$ cat config.mk
export PLATFORM = asap7
export DESIGN_NAME = imul_add_seq
export DESIGN_NICKNAME = d
export VERILOG_FILES = /design/src/rtl/imul_add_seq.sv
export SDC_FILE = /design/constraint.sdc
export NUM_CORES = 1
export LEC_CHECK = 0
export BUFFER_PORTS_ARGS = -buffer_cell BUFx2_ASAP7_75t_R
export CAP_MARGIN = 20
export CORE_MARGIN = 2.5
export CORE_UTILIZATION = 55
export CORNER = TC
export DETAILED_ROUTE_END_ITERATION = 8
export PLACE_DENSITY = 0.75
export SLEW_MARGIN = 20
export SYNTH_ARGS = -nofsm -noshare
export SYNTH_HDL_FRONTEND = slang
export SYNTH_SLANG_ARGS = --single-unit
$ cat constraint.sdc
# times in ps, capacitances in fF
create_clock -name clk -period 1360 [get_ports clk]
set_clock_uncertainty 15 [all_clocks]
set_input_delay 272 -clock clk [delete_from_list [all_inputs] [get_ports clk]]
set_output_delay 272 -clock clk [all_outputs]
set_load 0.5 [all_outputs]
$ cat src/rtl/imul_add_seq.sv
// Sequential signed 16-bit multiply-add: out = sat16(a*b + c).
// Shift-add over 16 cycles on magnitudes, then sign fix-up, addend and saturation.
module imul_add_seq (
    input  logic               clk,
    input  logic               rst,
    input  logic               en,
    input  logic signed [15:0] a,
    input  logic signed [15:0] b,
    input  logic signed [15:0] c,
    output logic               done,
    output logic signed [15:0] out,
    output logic               ovf
);
    localparam logic [4:0] CNT_IDLE = 5'd0;
    localparam logic [4:0] CNT_RUN0 = 5'd1;
    localparam logic [4:0] CNT_FIX  = 5'd17;
    localparam logic [4:0] CNT_HOLD = 5'd18;

    typedef enum logic [1:0] {IDLE, RUN, FIX, HOLD} phase_e;

    logic [4:0]         cnt, cnt_nxt;
    logic [31:0]        mcand, mcand_nxt;
    logic [15:0]        mplier, mplier_nxt;
    logic               neg, neg_nxt;
    logic signed [15:0] addend, addend_nxt;
    logic [31:0]        acc, acc_nxt;
    logic signed [15:0] out_nxt;
    logic               ovf_nxt;
    phase_e             phase;

    logic [16:0]        abs_a;
    logic [15:0]        abs_b;
    logic signed [32:0] prod;
    logic signed [33:0] sum;

    // 17 bits so that |-32768| survives the negation
    assign abs_a = a[15] ? 17'(-{a[15], a}) : {a[15], a};
    assign abs_b = b[15] ? 16'(-b) : 16'(b);
    assign prod  = neg ? -$signed({1'b0, acc}) : $signed({1'b0, acc});
    assign sum   = {prod[32], prod} + {{18{addend[15]}}, addend};

    assign done = (cnt == CNT_HOLD);

    always_comb begin
        if (cnt == CNT_IDLE)                       phase = IDLE;
        else if (cnt >= CNT_RUN0 && cnt < CNT_FIX) phase = RUN;
        else if (cnt == CNT_FIX)                   phase = FIX;
        else if (cnt == CNT_HOLD)                  phase = HOLD;
        else                                       phase = IDLE;
    end

    always_comb begin
        cnt_nxt    = cnt;
        mcand_nxt  = mcand;
        mplier_nxt = mplier;
        neg_nxt    = neg;
        addend_nxt = addend;
        acc_nxt    = acc;
        out_nxt    = out;
        ovf_nxt    = ovf;
        case (phase)
            IDLE: begin
                // unreachable counts also fall back here and get cleared
                cnt_nxt = CNT_IDLE;
                if (en) begin
                    mcand_nxt  = {15'd0, abs_a};
                    mplier_nxt = abs_b;
                    neg_nxt    = a[15] ^ b[15];
                    addend_nxt = c;
                    acc_nxt    = 32'd0;
                    cnt_nxt    = CNT_RUN0;
                end
            end
            RUN: begin
                acc_nxt    = acc + (mplier[0] ? mcand : 32'd0);
                mcand_nxt  = mcand << 1;
                mplier_nxt = mplier >> 1;
                cnt_nxt    = cnt + 5'd1;
            end
            FIX: begin
                if (sum > 34'sd32767) begin
                    out_nxt = 16'sh7FFF;
                    ovf_nxt = 1'b1;
                end else if (sum < -34'sd32768) begin
                    out_nxt = 16'sh8000;
                    ovf_nxt = 1'b1;
                end else begin
                    out_nxt = sum[15:0];
                    ovf_nxt = 1'b0;
                end
                cnt_nxt = CNT_HOLD;
            end
            HOLD: begin
                if (!en) cnt_nxt = CNT_IDLE;
            end
            default: cnt_nxt = CNT_IDLE;
        endcase
    end

    always_ff @(posedge clk) begin
        if (rst) begin
            cnt    <= CNT_IDLE;
            mcand  <= 32'd0;
            mplier <= 16'd0;
            neg    <= 1'b0;
            addend <= 16'sd0;
            acc    <= 32'd0;
            out    <= 16'sd0;
            ovf    <= 1'b0;
        end else begin
            cnt    <= cnt_nxt;
            mcand  <= mcand_nxt;
            mplier <= mplier_nxt;
            neg    <= neg_nxt;
            addend <= addend_nxt;
            acc    <= acc_nxt;
            out    <= out_nxt;
            ovf    <= ovf_nxt;
        end
    end
endmodule

$ cat asap7_excerpts/config.mk
# From asap7/config.mk (excerpt)
# The design's config.mk overrides what is set with ?=.
export DONT_USE_CELLS          = *x1p*_ASAP7* *xp*_ASAP7*
export DONT_USE_CELLS          += SDF* ICG*
export PLACE_DENSITY ?= 0.60
export MIN_ROUTING_LAYER       ?= M2
export MIN_CLK_ROUTING_LAYER   ?= M4
export MAX_ROUTING_LAYER       ?= M7
$ cat asap7_excerpts/tech.lef
# From asap7/lef/asap7_tech_1x_201209.lef (excerpt)
LAYER M2
  TYPE ROUTING ;
  DIRECTION HORIZONTAL ;
  WIDTH 0.018 ;
  PITCH 0.045 0.036 ;
END M2
LAYER M3
  TYPE ROUTING ;
  DIRECTION VERTICAL ;
  PITCH 0.036 ;
  WIDTH 0.018 ;
END M3
LAYER M4
  TYPE ROUTING ;
  DIRECTION HORIZONTAL ;
  PITCH 0.048 ;
  WIDTH 0.024 ;
END M4
LAYER M5
  TYPE ROUTING ;
  DIRECTION VERTICAL ;
  PITCH 0.048 ;
  WIDTH 0.024 ;
END M5
LAYER M6
  TYPE ROUTING ;
  DIRECTION HORIZONTAL ;
  PITCH 0.064 ;
  WIDTH 0.032 ;
END M6
LAYER M7
  TYPE ROUTING ;
  DIRECTION VERTICAL ;
  PITCH 0.064 ;
  WIDTH 0.032 ;
  TYPE ROUTING ;
  DIRECTION VERTICAL ;
END M7
# From asap7/lef/asap7sc7p5t_28_R_1x_220121a.lef (excerpt)
SITE asap7sc7p5t
  CLASS CORE ;
  SIZE 0.054 BY 0.270 ;
END asap7sc7p5t
$ cat asap7_excerpts/setRC.tcl
# From asap7/setRC.tcl (excerpt)
# kohm/um and fF/um, for estimates until the routed wires are extracted.
set_layer_rc -layer M2 -resistance 4.62311E-02 -capacitance 1.84542E-01
set_layer_rc -layer M3 -resistance 3.63251E-02 -capacitance 1.53955E-01
set_layer_rc -layer M4 -resistance 2.03083E-02 -capacitance 1.89434E-01
set_layer_rc -layer M5 -resistance 1.93005E-02 -capacitance 1.71593E-01
set_layer_rc -layer M6 -resistance 1.18619E-02 -capacitance 1.76146E-01
set_layer_rc -layer M7 -resistance 1.25311E-02 -capacitance 1.47030E-01
set_wire_rc -signal -resistance 3.23151E-02 -capacitance 1.73323E-01
set_wire_rc -clock -resistance 5.13971E-02 -capacitance 1.44549E-01
$ cat asap7_excerpts/cells.lib
/* Excerpt of the cell library that the flow read, with its values unchanged. It holds, for a
   selection of cell families, the type with the most total area after synthesis (run 1). Some cells
   of the worst setup path after synthesis (run 1) are included. Delay tables are given for some
   arcs of that path. Further tables are examples, with their first few index points only. All files
   have the units and conditions of the first. Everything else is left out. */
/* asap7/lib/NLDM/asap7sc7p5t_AO_RVT_TT_nldm_211120.lib.gz */
library (asap7sc7p5t_AO_RVT_TT_nldm_211120) {
  delay_model : table_lookup;
  capacitive_load_unit (1,ff);
  leakage_power_unit : "1pW";
  time_unit : "1ps";
  voltage_unit : "1V";
  input_threshold_pct_fall : 50;
  input_threshold_pct_rise : 50;
  nom_temperature : 25;
  nom_voltage : 0.7;
  output_threshold_pct_fall : 50;
  output_threshold_pct_rise : 50;
  slew_lower_threshold_pct_fall : 10;
  slew_lower_threshold_pct_rise : 10;
  slew_upper_threshold_pct_fall : 90;
  slew_upper_threshold_pct_rise : 90;
  operating_conditions (PVT_0P7V_25C) {
    process : 1;
    temperature : 25;
    voltage : 0.7;
  }
  lu_table_template (delay_template_7x7_x1) {
    variable_1 : input_net_transition;
    variable_2 : total_output_net_capacitance;
  }
  cell (AO211x2_ASAP7_75t_R) {
    area : 0.23328;
    pin (Y) {
      direction : output;
      function : "(A1 * A2) + (B) + (C)";
      timing () {
        related_pin : "A2";
        timing_sense : positive_unate;
        timing_type : combinational;
        cell_rise (delay_template_7x7_x1) {
          index_1 ("5, 10, 20, 40, 80, 160, 320");
          index_2 ("1.44, 2.88, 5.76, 11.52, 23.04, 46.08, 92.16");
          values ( \
            "26.6985, 30.6205, 37.248, 49.2675, 72.3846, 118.16, 209.43", \
            "27.8398, 31.7463, 38.4008, 50.4108, 73.5266, 119.314, 210.585", \
            "30.0779, 33.9826, 40.6225, 52.6427, 75.7663, 121.545, 212.82", \
            "34.617, 38.5314, 45.1641, 57.2034, 80.3396, 126.111, 217.39", \
            "41.835, 45.8505, 52.6106, 64.6588, 87.8968, 133.683, 224.96", \
            "53.1247, 57.342, 64.2616, 76.4908, 99.7244, 145.629, 237.002", \
            "69.2405, 73.7641, 80.9886, 93.3722, 116.649, 162.569, 254.14" \
          );
        }
      }
    }
    pin (A1) {
      direction : input;
      capacitance : 0.904652;
      rise_capacitance : 0.889725;
      fall_capacitance : 0.904652;
    }
    pin (A2) {
      direction : input;
      capacitance : 0.85239;
      rise_capacitance : 0.844793;
      fall_capacitance : 0.85239;
    }
    pin (B) {
      direction : input;
      capacitance : 0.820134;
      rise_capacitance : 0.806436;
      fall_capacitance : 0.820134;
    }
    pin (C) {
      direction : input;
      capacitance : 0.859869;
      rise_capacitance : 0.859869;
      fall_capacitance : 0.858046;
    }
  }
}
/* asap7/lib/NLDM/asap7sc7p5t_SEQ_RVT_TT_nldm_220123.lib */
library (asap7sc7p5t_SEQ_RVT_TT_nldm_220123) {
  power_lut_template (passive_power_template_7x1) {
    variable_1 : input_transition_time;
  }
  cell (DFFHQNx1_ASAP7_75t_R) {
    area : 0.2916;
    leakage_power () {
      value : 229.737;
    }
    pin (QN) {
      direction : output;
      function : "IQN";
    }
    pin (CLK) {
      direction : input;
      capacitance : 0.474736;
      rise_capacitance : 0.474467;
      fall_capacitance : 0.474736;
      internal_power () {
        when : "(!D * !QN)";
        fall_power (passive_power_template_7x1) {
          index_1 ("5, 10, 20");
          values ( \
            "0.573837, 0.570405, 0.564506" \
          );
        }
      }
    }
    pin (D) {
      direction : input;
      capacitance : 0.558822;
      rise_capacitance : 0.558822;
      fall_capacitance : 0.555706;
    }
    ff (IQN,IQNN) {
      clocked_on : "CLK";
      next_state : "!D";
    }
  }
}
/* asap7/lib/NLDM/asap7sc7p5t_SIMPLE_RVT_TT_nldm_211120.lib.gz */
library (asap7sc7p5t_SIMPLE_RVT_TT_nldm_211120) {
  lu_table_template (delay_template_7x7_x1) {
    variable_1 : input_net_transition;
    variable_2 : total_output_net_capacitance;
  }
  power_lut_template (power_template_7x7_x1) {
    variable_1 : input_transition_time;
    variable_2 : total_output_net_capacitance;
  }
  cell (AND5x1_ASAP7_75t_R) {
    area : 0.11664;
    pin (Y) {
      direction : output;
      function : "(A * B * C * D * E)";
      timing () {
        related_pin : "D";
        timing_sense : positive_unate;
        timing_type : combinational;
        cell_rise (delay_template_7x7_x1) {
          index_1 ("5, 10, 20, 40, 80, 160, 320");
          index_2 ("5.76, 11.52, 23.04, 46.08, 92.16, 184.32, 368.64");
          values ( \
            "60.1439, 83.6733, 129.345, 220.196, 401.77, 764.843, 1490.64", \
            "61.2407, 84.7712, 130.431, 221.31, 402.872, 765.945, 1491.74", \
            "63.0427, 86.5839, 132.24, 223.112, 404.687, 767.761, 1493.56", \
            "66.12, 89.6583, 135.326, 226.178, 407.766, 770.841, 1496.64", \
            "71.088, 94.7693, 140.462, 231.333, 412.904, 775.839, 1501.78", \
            "78.4799, 102.29, 148.416, 239.296, 420.842, 783.883, 1509.74", \
            "88.631, 112.76, 159.073, 249.875, 431.57, 794.397, 1520.23" \
          );
        }
      }
    }
    pin (A) {
      direction : input;
      capacitance : 0.515454;
      rise_capacitance : 0.513543;
      fall_capacitance : 0.515454;
    }
    pin (B) {
      direction : input;
      capacitance : 0.467662;
      rise_capacitance : 0.467662;
      fall_capacitance : 0.45698;
    }
    pin (C) {
      direction : input;
      capacitance : 0.466734;
      rise_capacitance : 0.466734;
      fall_capacitance : 0.454886;
    }
    pin (D) {
      direction : input;
      capacitance : 0.468173;
      rise_capacitance : 0.468173;
      fall_capacitance : 0.455267;
    }
    pin (E) {
      direction : input;
      capacitance : 0.505024;
      rise_capacitance : 0.505024;
      fall_capacitance : 0.491115;
    }
  }
  cell (NAND2x1_ASAP7_75t_R) {
    area : 0.08748;
    leakage_power () {
      value : 91.2355;
    }
    pin (Y) {
      direction : output;
      function : "(!A) + (!B)";
    }
    pin (A) {
      direction : input;
      capacitance : 0.990183;
      rise_capacitance : 0.990183;
      fall_capacitance : 0.953971;
    }
    pin (B) {
      direction : input;
      capacitance : 0.990331;
      rise_capacitance : 0.988843;
      fall_capacitance : 0.990331;
    }
  }
  cell (XNOR2x2_ASAP7_75t_R) {
    area : 0.16038;
    leakage_power () {
      value : 236.537;
    }
    pin (Y) {
      direction : output;
      function : "(A * B) + (!A * !B)";
      internal_power () {
        related_pin : "B";
        when : "!A";
        rise_power (power_template_7x7_x1) {
          index_1 ("5, 10, 20");
          index_2 ("1.44, 2.88");
          values ( \
            "0.489691, 0.497529", \
            "0.485732, 0.493245", \
            "0.479902, 0.487415" \
          );
        }
      }
    }
    pin (A) {
      direction : input;
      capacitance : 0.972655;
      rise_capacitance : 0.968393;
      fall_capacitance : 0.972655;
    }
    pin (B) {
      direction : input;
      capacitance : 0.940348;
      rise_capacitance : 0.940348;
      fall_capacitance : 0.83577;
    }
  }
}
=== Yosys cells after proc, flatten, opt, wreduce, memory -nomap -nowiden ===
Cells that the tools add are included.

* Register bits: 119
* Output and inout bits: 18
* Input bits: 51

* Muxes and demuxes: 21
* $lt $le $gt $ge: 4
* Bitwise logic cells: 1
* Add/subtract/negate cells: 6
* Reductions and logical operators: 6
* Eq/ne operators: 7

{| class="wikitable"
|+ Operators with widths
! cell !! number
|-
| 32-bit one-hot mux with 2 select lines || 2
|-
| 32-bit two-way mux || 3
|-
| 16-bit two-way mux || 4
|-
| 33-bit by 16-bit adder with 34-bit output || 1
|-
| 34-bit by 16-bit greater-than comparator with 1-bit output, second input constant || 1
|-
| 34-bit by 16-bit less-than comparator with 1-bit output, second input constant || 1
|-
| 33-bit two-way mux || 1
|-
| 32-bit negation with 33-bit output || 1
|-
| 32-bit adder || 1
|-
| 16-bit one-hot mux with 2 select lines || 1
|-
| 5-bit one-hot mux with 4 select lines || 1
|-
| 17-bit two-way mux || 1
|-
| 17-bit negation || 1
|-
| 16-bit negation || 1
|-
| 5-bit == test, second input constant || 2
|-
| 2-bit two-way mux || 4
|-
| 5-bit by 1-bit adder with 5-bit output, second input constant || 1
|-
| 5-bit by 1-bit >= comparator with 1-bit output, second input constant || 1
|-
| 5-bit zero test || 1
|-
| 5-bit less-than comparator, second input constant || 1
|-
| 5-bit two-way mux || 1
|-
| 2-bit == test, second input constant || 2
|-
| 2-bit != test, second input constant || 2
|-
| 2-bit AND reduction || 2
|-
| other kinds (6) || 8
|}

=== Depth between registers and ports, before layout ===
Gate-level depths: netlist (run 1).

* Depth after elaboration: 8
* Depth in mapped cells: 25

=== Worst setup path after synthesis (run 1) ===
No wires, ideal clock.

* Path kind: register -> register
* Start: reg neg
* End: reg out[12]
* Setup time: 20.3 ps
* Path buffers: 5
* Arrival time: 832.0 ps
* Cell stages (with the launch flop): 26
* Path slack: 492.7 ps
* Path through: DFFHQNx1 -> BUFx2 -> BUFx2 -> BUFx2 -> BUFx2 -> NOR2x1 -> XNOR2x2 -> FAx1 -> NAND2x1 -> AO211x2 -> AND4x1 -> OAI22x1 -> AO21x1 -> OAI21x1 -> AO211x2 -> NAND2x1 -> AO21x1 -> MAJx2 -> OAI21x1 -> FAx1 -> NOR3x1 -> AND5x1 -> AND5x2 -> OA211x2 -> BUFx6f -> AO221x2

* Longest elaborated chain between the ends: 5
* Elaborated cells on any way between the ends: 6
* Those cells by class: 1 x add/sub; 2 x order compare; 3 x mux

{| class="wikitable"
|+ Ends and longest elaborated chain
! what !! RTL line !! source
|-
| from (decl) || 24 || <nowiki>logic neg, neg_nxt;</nowiki>
|-
| from (signal assigned) || 114 || <nowiki>neg <= neg_nxt;</nowiki>
|-
| 33-bit two-way mux (*) || 39 || <nowiki>assign prod = neg ? -$signed({1'b0, acc}) : $signed({1'b0, acc});</nowiki>
|-
| 33-bit by 16-bit adder with 34-bit output (*) || 40 || <nowiki>assign sum = {prod[32], prod} + {{18{addend[15]}}, addend};</nowiki>
|-
| 34-bit by 16-bit less-than comparator with 1-bit output || 84 || <nowiki>end else if (sum < -34'sd32768) begin</nowiki>
|-
| 16-bit two-way mux || 84 ||
|-
| 16-bit two-way mux (*) || 81 || <nowiki>if (sum > 34'sd32767) begin</nowiki>
|-
| to (signal assigned) || 117 || <nowiki>out <= out_nxt;</nowiki>
|-
| to (decl) || 11 || <nowiki>output logic signed [15:0] out,</nowiki>
|}

Mark *: on every way between the ends. The rest lies on a longest branch, timed or not.
A chain may end at the register's enable or synchronous reset.

=== Worst setup path in the final report (run 1) ===
* Start: reg acc[4]
* End: reg out[0]

* Longest elaborated chain between the ends: 6
* Elaborated cells on any way between the ends: 7
* Those cells by class: 2 x add/sub; 2 x order compare; 3 x mux

{| class="wikitable"
|+ Ends and longest elaborated chain
! what !! RTL line !! source
|-
| from (decl) || 26 || <nowiki>logic [31:0] acc, acc_nxt;</nowiki>
|-
| from (signal assigned) || 116 || <nowiki>acc <= acc_nxt;</nowiki>
|-
| 32-bit negation with 33-bit output || 39 ||
|-
| 33-bit two-way mux (*) || 39 ||
|-
| 33-bit by 16-bit adder with 34-bit output (*) || 40 ||
|-
| 34-bit by 16-bit less-than comparator with 1-bit output || 84 ||
|-
| 16-bit two-way mux || 84 ||
|-
| 16-bit two-way mux (*) || 81 ||
|}

Marked as above.

=== The excerpt's cells in the synthesized netlist (run 1) ===
{| class="wikitable"
|+ Cells by type
! cell !! number !! total area (µm²)
|-
| DFFHQNx1 || 119 || 34.700
|-
| XNOR2x2 || 137 || 21.972
|-
| NAND2x1 || 113 || 9.885
|-
| AO211x2 || 10 || 2.333
|-
| AND5x1 || 18 || 2.100
|-
| types not in the excerpt (43) || 1259 || 129.456
|-
| all cells || 1656 || 200.446
|}

=== Slew, load and delay along the worst setup path after synthesis (run 1) ===
No wires, ideal clock.

* Path kind: register -> register
* Launch clock arrival: 0.0 ps

{| class="wikitable"
|+ Arc by arc
! cell !! pins !! edges !! slew at the input (ps) !! load (fF) !! cell delay (ps)
|-
| DFFHQNx1 || CLK to QN || rise to rise || 0.0 || 0.53 || 43.9
|-
| BUFx2 || A to Y || rise to rise || 16.1 || 5.60 || 30.0
|-
| BUFx2 || A to Y || rise to rise || 28.3 || 7.38 || 37.1
|-
| BUFx2 || A to Y || rise to rise || 36.1 || 8.19 || 40.9
|-
| BUFx2 || A to Y || rise to rise || 39.7 || 8.07 || 41.7
|-
| NOR2x1 || A to Y || rise to fall || 39.3 || 0.84 || 18.6
|-
| XNOR2x2 || B to Y || fall to rise || 18.2 || 2.00 || 33.5
|-
| FAx1 || B to CON || rise to fall || 14.9 || 2.84 || 31.3
|-
| NAND2x1 || B to Y || fall to rise || 49.1 || 1.69 || 25.8
|-
| AO211x2 || A2 to Y || rise to rise || 28.4 || 1.54 || 32.3
|-
| AND4x1 || B to Y || rise to rise || 13.8 || 1.96 || 36.5
|-
| OAI22x1 || B1 to Y || rise to fall || 25.2 || 1.02 || 14.9
|-
| [... 2 more ...] || - || - || - || - || -
|-
| AO211x2 || A1 to Y || rise to rise || 67.8 || 1.47 || 45.0
|-
| NAND2x1 || B to Y || rise to fall || 14.5 || 0.57 || 8.6
|-
| AO21x1 || A2 to Y || fall to fall || 9.2 || 0.96 || 21.1
|-
| MAJx2 || C to Y || fall to fall || 11.5 || 1.25 || 28.7
|-
| OAI21x1 || B to Y || fall to rise || 12.1 || 1.49 || 10.0
|-
| FAx1 || CI to SN || rise to fall || 26.0 || 2.42 || 75.3
|-
| NOR3x1 || A to Y || fall to rise || 59.6 || 0.47 || 16.2
|-
| AND5x1 || D to Y || rise to rise || 22.4 || 0.95 || 43.7
|-
| AND5x2 || D to Y || rise to rise || 18.7 || 2.79 || 45.8
|-
| OA211x2 || A2 to Y || rise to rise || 22.5 || 1.20 || 30.0
|-
| BUFx6f || A to Y || rise to rise || 14.0 || 4.77 || 19.3
|-
| AO221x2 || A2 to Y || rise to rise || 11.4 || 0.56 || 30.2
|}

* Arrival time: 832.0 ps
* Required time: 1324.7 ps
* Path slack: 492.7 ps

==> results of run 1 <==
==> Yosys cell counts, drive strengths merged, types with 21 or more instances <==
cell type / number
OA21: 82
INV: 93
AND2: 91
XOR2: 32
AND3: 57
OR3: 71
XNOR2: 137
DFFHQN: 119
NAND2: 114
AND5: 21
AND4: 42
NOR2: 93
OA211: 74
AO21: 113
AO221: 24
OAI22: 30
MAJ: 25
OR2: 54
AOI211: 22
BUF: 131
OR4: 33
OAI21: 39
AOI21: 36
==> sequential cells by signal, indices dropped and copies added, names as in the netlist <==
register  cells
acc          32
mcand        32
addend       16
mplier       16
out          16
cnt           5
neg           1
ovf           1
==> area by class of cell <==
cell class                      count  area (sq um)
Timing Repair Buffer               78          5.83
Tap cell                          138          4.02
Inverter                           93          4.08
Clock inverter                      5         0.423
Clock buffer                       27          4.64
Fill cell                        1846           149
Multi-Input combinational cell   1313           152
Sequential cell                   119          34.7
==> routing by layer <==
layer,wire (um),vias to the layer above,GRT usage [%]
M3,1990,854,16.2
M5,51,0,1.25
M4,422,55,2.52
M7,0,-,0
M1,-,5885,-
M6,0,0,0
M2,1750,8287,20.9
==> logic make-up after synthesis <==
group | Yosys count | synth area share (%)
flops | 119 | 17.3
fa+ha+maj | 29 | 2.04
buf+inv | 224 | 7.08
xor+xnor | 169 | 13.5
compound gates | 498 | 30.8
simple gates | 617 | 29.3
==> worst register-to-register path, stage delays in order (launching register included) <==
cell and delay, ps:
DFFHQNx1 99, AND5x2 129, AO31x2 70, XNOR2x2 42
XNOR2x2 36, OR4x1 58, OA221x2 43, OAI21x1 24
AO211x2 52, NAND2x1 9, AO21x1 22, MAJx2 30
OAI21x1 12, FAx1 93, AND3x1 40, AND5x1 41
AND4x1 43, NOR2x1 37, AO221x2 47
==> power breakdown <==
part	internal (mW)	switching, mW
sequential	0.120	0.0181
clock	0.0693	0.0447
combinational	0.0982	0.112
total	0.287	0.175
==> per-stage QoR <==
stage,utilization (%),setup WS (ps),cells
3_3_place_gp,56.5,445,1741
4_1_cts,58.0,430,1773
5_1_grt,58.0,389,1773
6_report,58.0,414,1773
3_5_place_dp,56.5,434,1741
2_1_floorplan,-,493,1656
==> how the worst max path moves through the flow <==
stage,slack [ps],end,from,cells after the start
2_1_floorplan,493,out[12],neg,25
3_3_place_gp,445,out[2],acc[4],18
3_5_place_dp,434,out[2],acc[4],18
4_1_cts,430,out[6],acc[4],18
5_1_grt,389,out[6],acc[4],18
6_report,414,out[0],acc[4],18
==> metrics.md, run 1 <==
| Metric | Value |
|---|---|
| Status | `completed` |
| Final ANT Viol Nets | `0` |
| CTS sink count | `119` |
| Dpl hpwl | `3.18 mm` |
| Layout cell share with drive strength beyond 1 | `41.1%` |
| Largest net degree at the start of global routing | `75` |
| Final Cycle Share | `69.5%` |
| Slowest stage cell, crit path | `AND5x2` |
| Sequential-to-total area share from yosys stat | `17.3%` |
| Drt wl/cell | `2.38 um` |
| GPL Wtd Cong | `0.579` |
| Placement Rows | `69` |
| GR Overflow Total | `0` |
| FF-to-FF End | `out[0]` |
| Via count | `15,081` |
| # hold bufs at CTS | `0` |
| Worst R2R Setup Slack | `414 ps` |
| Max frequency | `1060 MHz` |
| Mean Syn Cell Area | `0.121 sq um` |
| Overall Power | `0.462 mW` |
| Critical path's top delay family | `simple AND/OR/NAND/NOR gates` |
| Commonest non-fill, non-tap cell in the layout | `XNOR2x2` |
| Leak | `198 nW` |
| Clk buf depth | `2` |
| Fin. Hold Viols | `0` |
| Leading cell types in the layout, fill and taps excluded | `XNOR2x2, DFFHQNx1, NAND2x1` |
| Port Buffers | `68` |
| Slew margin rel. | `21.6%` |
| Post-CTS Resized | `0` |
| Synth area leaders | `DFFHQNx1, XNOR2x2, NAND2x1, AO21x1, BUFx2` |
| Total of max-cap violations | `0` |
| Hold path endpoint | `out[15]` |
| Drt total wl | `4.22 mm` |
| Final worst path period need | `946 ps` |
| Worst slew pin tran | `251 ps` |
| Fraction of registers with async set/reset | `0%` |
| Initial Utilization | `56.6%` |
| Worst vdd ir | `1.09 mV` |
| Vias in the first global route | `12,992` |
| CP max FO | `45` |
| Post-synth net total | `1,711` |
| Synth Instances | `1,656` |
| Post-CTS setup buffers | `0` |
| Top Ports | `69` |
| Worst path max stage delay | `127 ps` |
| Startpoint Class | `flop` |
| CTS H-tree lvls | `4` |
| Worst hold path cell count | `1` |
| CTS buffer count | `17` |
| Power density over the cells | `2250 mW/mm^2` |
| Nets | `1,677` |
| TNS Setup | `0 ps` |
| DP Area | `200 sq um` |
| DRC viols | `0` |
| # setup viols final | `0` |
| Iteration-0 DRC Markers | `429` |
| DR vias/cell | `8.51` |
| Top cell type's share of synthesized area | `17.3%` |
| Hold WS | `44.1 ps` |
| Fin. max-slew vios | `0` |
| Ant diodes | `0` |
| Tightest Hold Check Type | `flop to flop` |
| Post-synth top flop | `DFFHQNx1` |
| CTS tree | `done` |
| Die area | `580 sq um` |
| CP Class | `flop to flop` |
| RSZ-0062 raised after global routing | `false` |
| Die Width | `24.1 um` |
| Leading area contributor after synthesis | `DFFHQNx1` |
| Crit path buf inv count | `0` |
| #FFs+latches synth | `119` |
| First-pass GRT wire length | `6.61 mm` |
| Reg2reg start | `acc[4]` |
| Total GRT Usage | `8.45%` |
| Worst-path clk slew | `14 ps` |
| Die Y-Extent | `24.1 um` |
| Clock root buffer | `BUFx4` |
| Critical Path AT | `1011 ps` |
| CP Cell Sequence | `AND5x2 > AO31x2 > XNOR2x2 > XNOR2x2 > OR4x1 > OA221x2 > OAI21x1 > AO211x2 > NAND2x1 > AO21x1 > MAJx2 > OAI21x1 > FAx1 > AND3x1 > AND5x1 > AND4x1 > NOR2x1 > AO221x2` |
| First drt pass iteration count | `4` |
| Unique cell type count in the Yosys netlist | `48` |
| Crit. End Element | `flop` |
| Cells on worst reg2reg path | `18` |
| Req. time, crit path | `1426 ps` |
| Clk Latency, worst-skew pair | `87 ps` |
| Ys Warns | `1` |
| Post-Synthesis Cell Area | `200 sq um` |
| Core Footprint | `354 sq um` |
| Finished Cell Area | `205 sq um` |
| Area Growth Syn to Fin | `2.42%` |
| Hold path startpoint | `out[15]` |
Power figures use the tool's default switching activity.
==> run 2, diff against run 1 <==
==> constraint.sdc (replaced) <==
# times in ps, capacitances in fF
create_clock -name clk -period 940 [get_ports clk]
set_clock_uncertainty 15 [all_clocks]
set_input_delay 188 -clock clk [delete_from_list [all_inputs] [get_ports clk]]
set_output_delay 188 -clock clk [all_outputs]
set_load 0.5 [all_outputs]
==> run 2 against run 1 <==
Sequential share of layout area is 0.21 points lower. Clock power is 54% higher. Maximum frequency is 6.4% higher. Power is 47% higher. Worst setup slack worse by 360 ps. Largest power group unchanged. First-iteration DRC count is 4.4% lower. Core utilization is 0.74 points higher. Register-to-register slack worse by 360 ps. Wire length is 0.62% lower. Via count is 0.62% lower. Cell count is 0.79% higher. Sequential power is 42% higher.
==> metrics.md, run 2 (synthesized netlist as in run 1, its figures left out) <==
| Metric | Value |
|---|---|
| Status | `completed` |
| Clock share of power | `25.9%` |
| TNS Setup | `0 ps` |
| Via count | `14,987` |
| DRC viols | `0` |
| First-pass GRT wire length | `6.64 mm` |
| Total GRT Usage | `8.45%` |
| CTS tree | `done` |
| Layout cell share with drive strength beyond 1 | `41.6%` |
| Clk Latency, worst-skew pair | `88 ps` |
| Tightest Hold Check Type | `flop to flop` |
| Drt total wl | `4.19 mm` |
| CTS H-tree lvls | `4` |
| Filler Cells Inserted | `1,865` |
| Die Width | `24.1 um` |
| Total of max-cap violations | `0` |
| Port Buffers | `68` |
| Worst slew pin tran | `227 ps` |
| # hold bufs at CTS | `0` |
| CP max FO | `26` |
| Leak | `202 nW` |
| Post-layout util | `58.7%` |
| Clk buf depth | `2` |
| Slew margin rel. | `29.1%` |
| Nets | `1,691` |
| Sequential power share | `28.8%` |
| Overall Power | `0.681 mW` |
| Vias in the first global route | `13,177` |
| GPL Wtd Cong | `0.578` |
| Non-filler instance count after layout | `1,787` |
| Final worst path period need | `889 ps` |
| Die area | `580 sq um` |
| Pre-CTS setup slack | `64.0 ps` |
| Dpl hpwl | `3.21 mm` |
| Final Cycle Share | `94.6%` |
| Core Footprint | `354 sq um` |
| Cell count after placement | `1,753` |
| Startpoint Class | `flop` |
| Crit. End Element | `flop` |
| Placement Rows | `69` |
| Fin. Hold Viols | `0` |
| Final WS setup | `51.1 ps` |
| DR vias/cell | `8.39` |
| Largest net degree at the start of global routing | `65` |
| Drt wl/cell | `2.34 um` |
| Iteration-0 DRC Markers | `410` |
| Post-CTS setup buffers | `0` |
| Initial Utilization | `56.6%` |
| Post-CTS Resized | `0` |
| GR Overflow Total | `0` |
| Die Y-Extent | `24.1 um` |
| RSZ-0062 raised after global routing | `false` |
| Wl on M2 | `1.74 mm` |
| First drt pass iteration count | `4` |
| Internal | `0.414 mW` |
| Commonest non-fill, non-tap cell in the layout | `XNOR2x2` |
| Area Growth Syn to Fin | `3.72%` |
| Clock root buffer | `BUFx4` |
| M3 Routed Length | `1.98 mm` |
| Top Registers | `acc x32, mcand x32` |
| CTS sink count | `119` |
| CTS buffer count | `17` |
| CP Class | `flop to flop` |
| Power density over the cells | `3270 mW/mm^2` |
| Sw Share | `39.2%` |
| Top Ports | `69` |
| Critical Path AT | `954 ps` |
| Leading cell types in the layout, fill and taps excluded | `XNOR2x2, DFFHQNx1, NAND2x1` |
| Req. time, crit path | `1005 ps` |
| M4 routed WL | `405 um` |
| Logic pwr share | `45.3%` |
| Final ANT Viol Nets | `0` |
| # setup viols final | `0` |
| Sw power | `0.267 mW` |
| Ant diodes | `0` |
| Worst-path clk slew | `16 ps` |
| Worst vdd ir | `1.17 mV` |
| Max frequency | `1120 MHz` |
| Fin. max-slew vios | `0` |
## run 2: through the flow
step	hold WS, ps	area (sq um)
after global routing	47.2	208
after CTS	44.8	207
after floorplan	41.8	200
after detailed placement	43.9	201
final	43.7	208
after global placement	44.2	201
## run 2: power groups by stage
stage	clock (mW)	combinational, mW	sequential, mW
6_report	0.176	0.308	0.196
5_1_grt	0.182	0.321	0.198
4_1_cts	0.177	0.305	0.196
3_5_place_dp	0	0.305	0.201
3_3_place_gp	0	0.302	0.201
2_1_floorplan	0	0.295	0.188
## run 2: layout make-up
type	count	area, sq um	share of cell area [%]
multi-input combinational	1313	152	72.9
sequential	119	34.7	16.7
timing repair buffer	92	7.52	3.62
inverter	93	4.08	1.96
tap	138	4.02	1.94
clock buffer	19	4.01	1.93
clock inverter	13	1.97	0.947
## run 2: metal layers
| layer | global-route usage (%) | vias to the layer above | part of all wire (%) |
|---|---|---|---|
| M1 | - | 5912 | - |
| M2 | 20.8 | 8282 | 42 |
| M3 | 16.2 | 727 | 47 |
| M4 | 2.54 | 66 | 9.7 |
| M5 | 1.36 | 0 | 1.4 |
| M6 | 0 | 0 | 0 |
| M7 | 0 | - | 0 |
## run 2: worst paths after layout
check,startpoint,end,slack (ps),depth (start not counted)
min reg2reg,out[15],out[15],44,1
max,acc[1],out[2],51,19
max reg2reg,acc[1],out[2],51,19
min,out[15],out[15],44,1
## run 2: worst max-delay path, cell delays in order (launching register included)
cell and delay [ps]:
DFFHQNx1 83, AND5x2 97, BUFx3 59, AO21x1 32
XNOR2x2 44, XNOR2x2 42, NAND3x1 13, AO21x1 32
OAI21x1 46, AO211x2 49, NAND2x1 9, AO21x1 22
MAJx2 29, OAI21x1 11, FAx1 85, AND3x1 38
AND5x1 42, AND4x1 42, NOR2x1 36, AO221x2 45
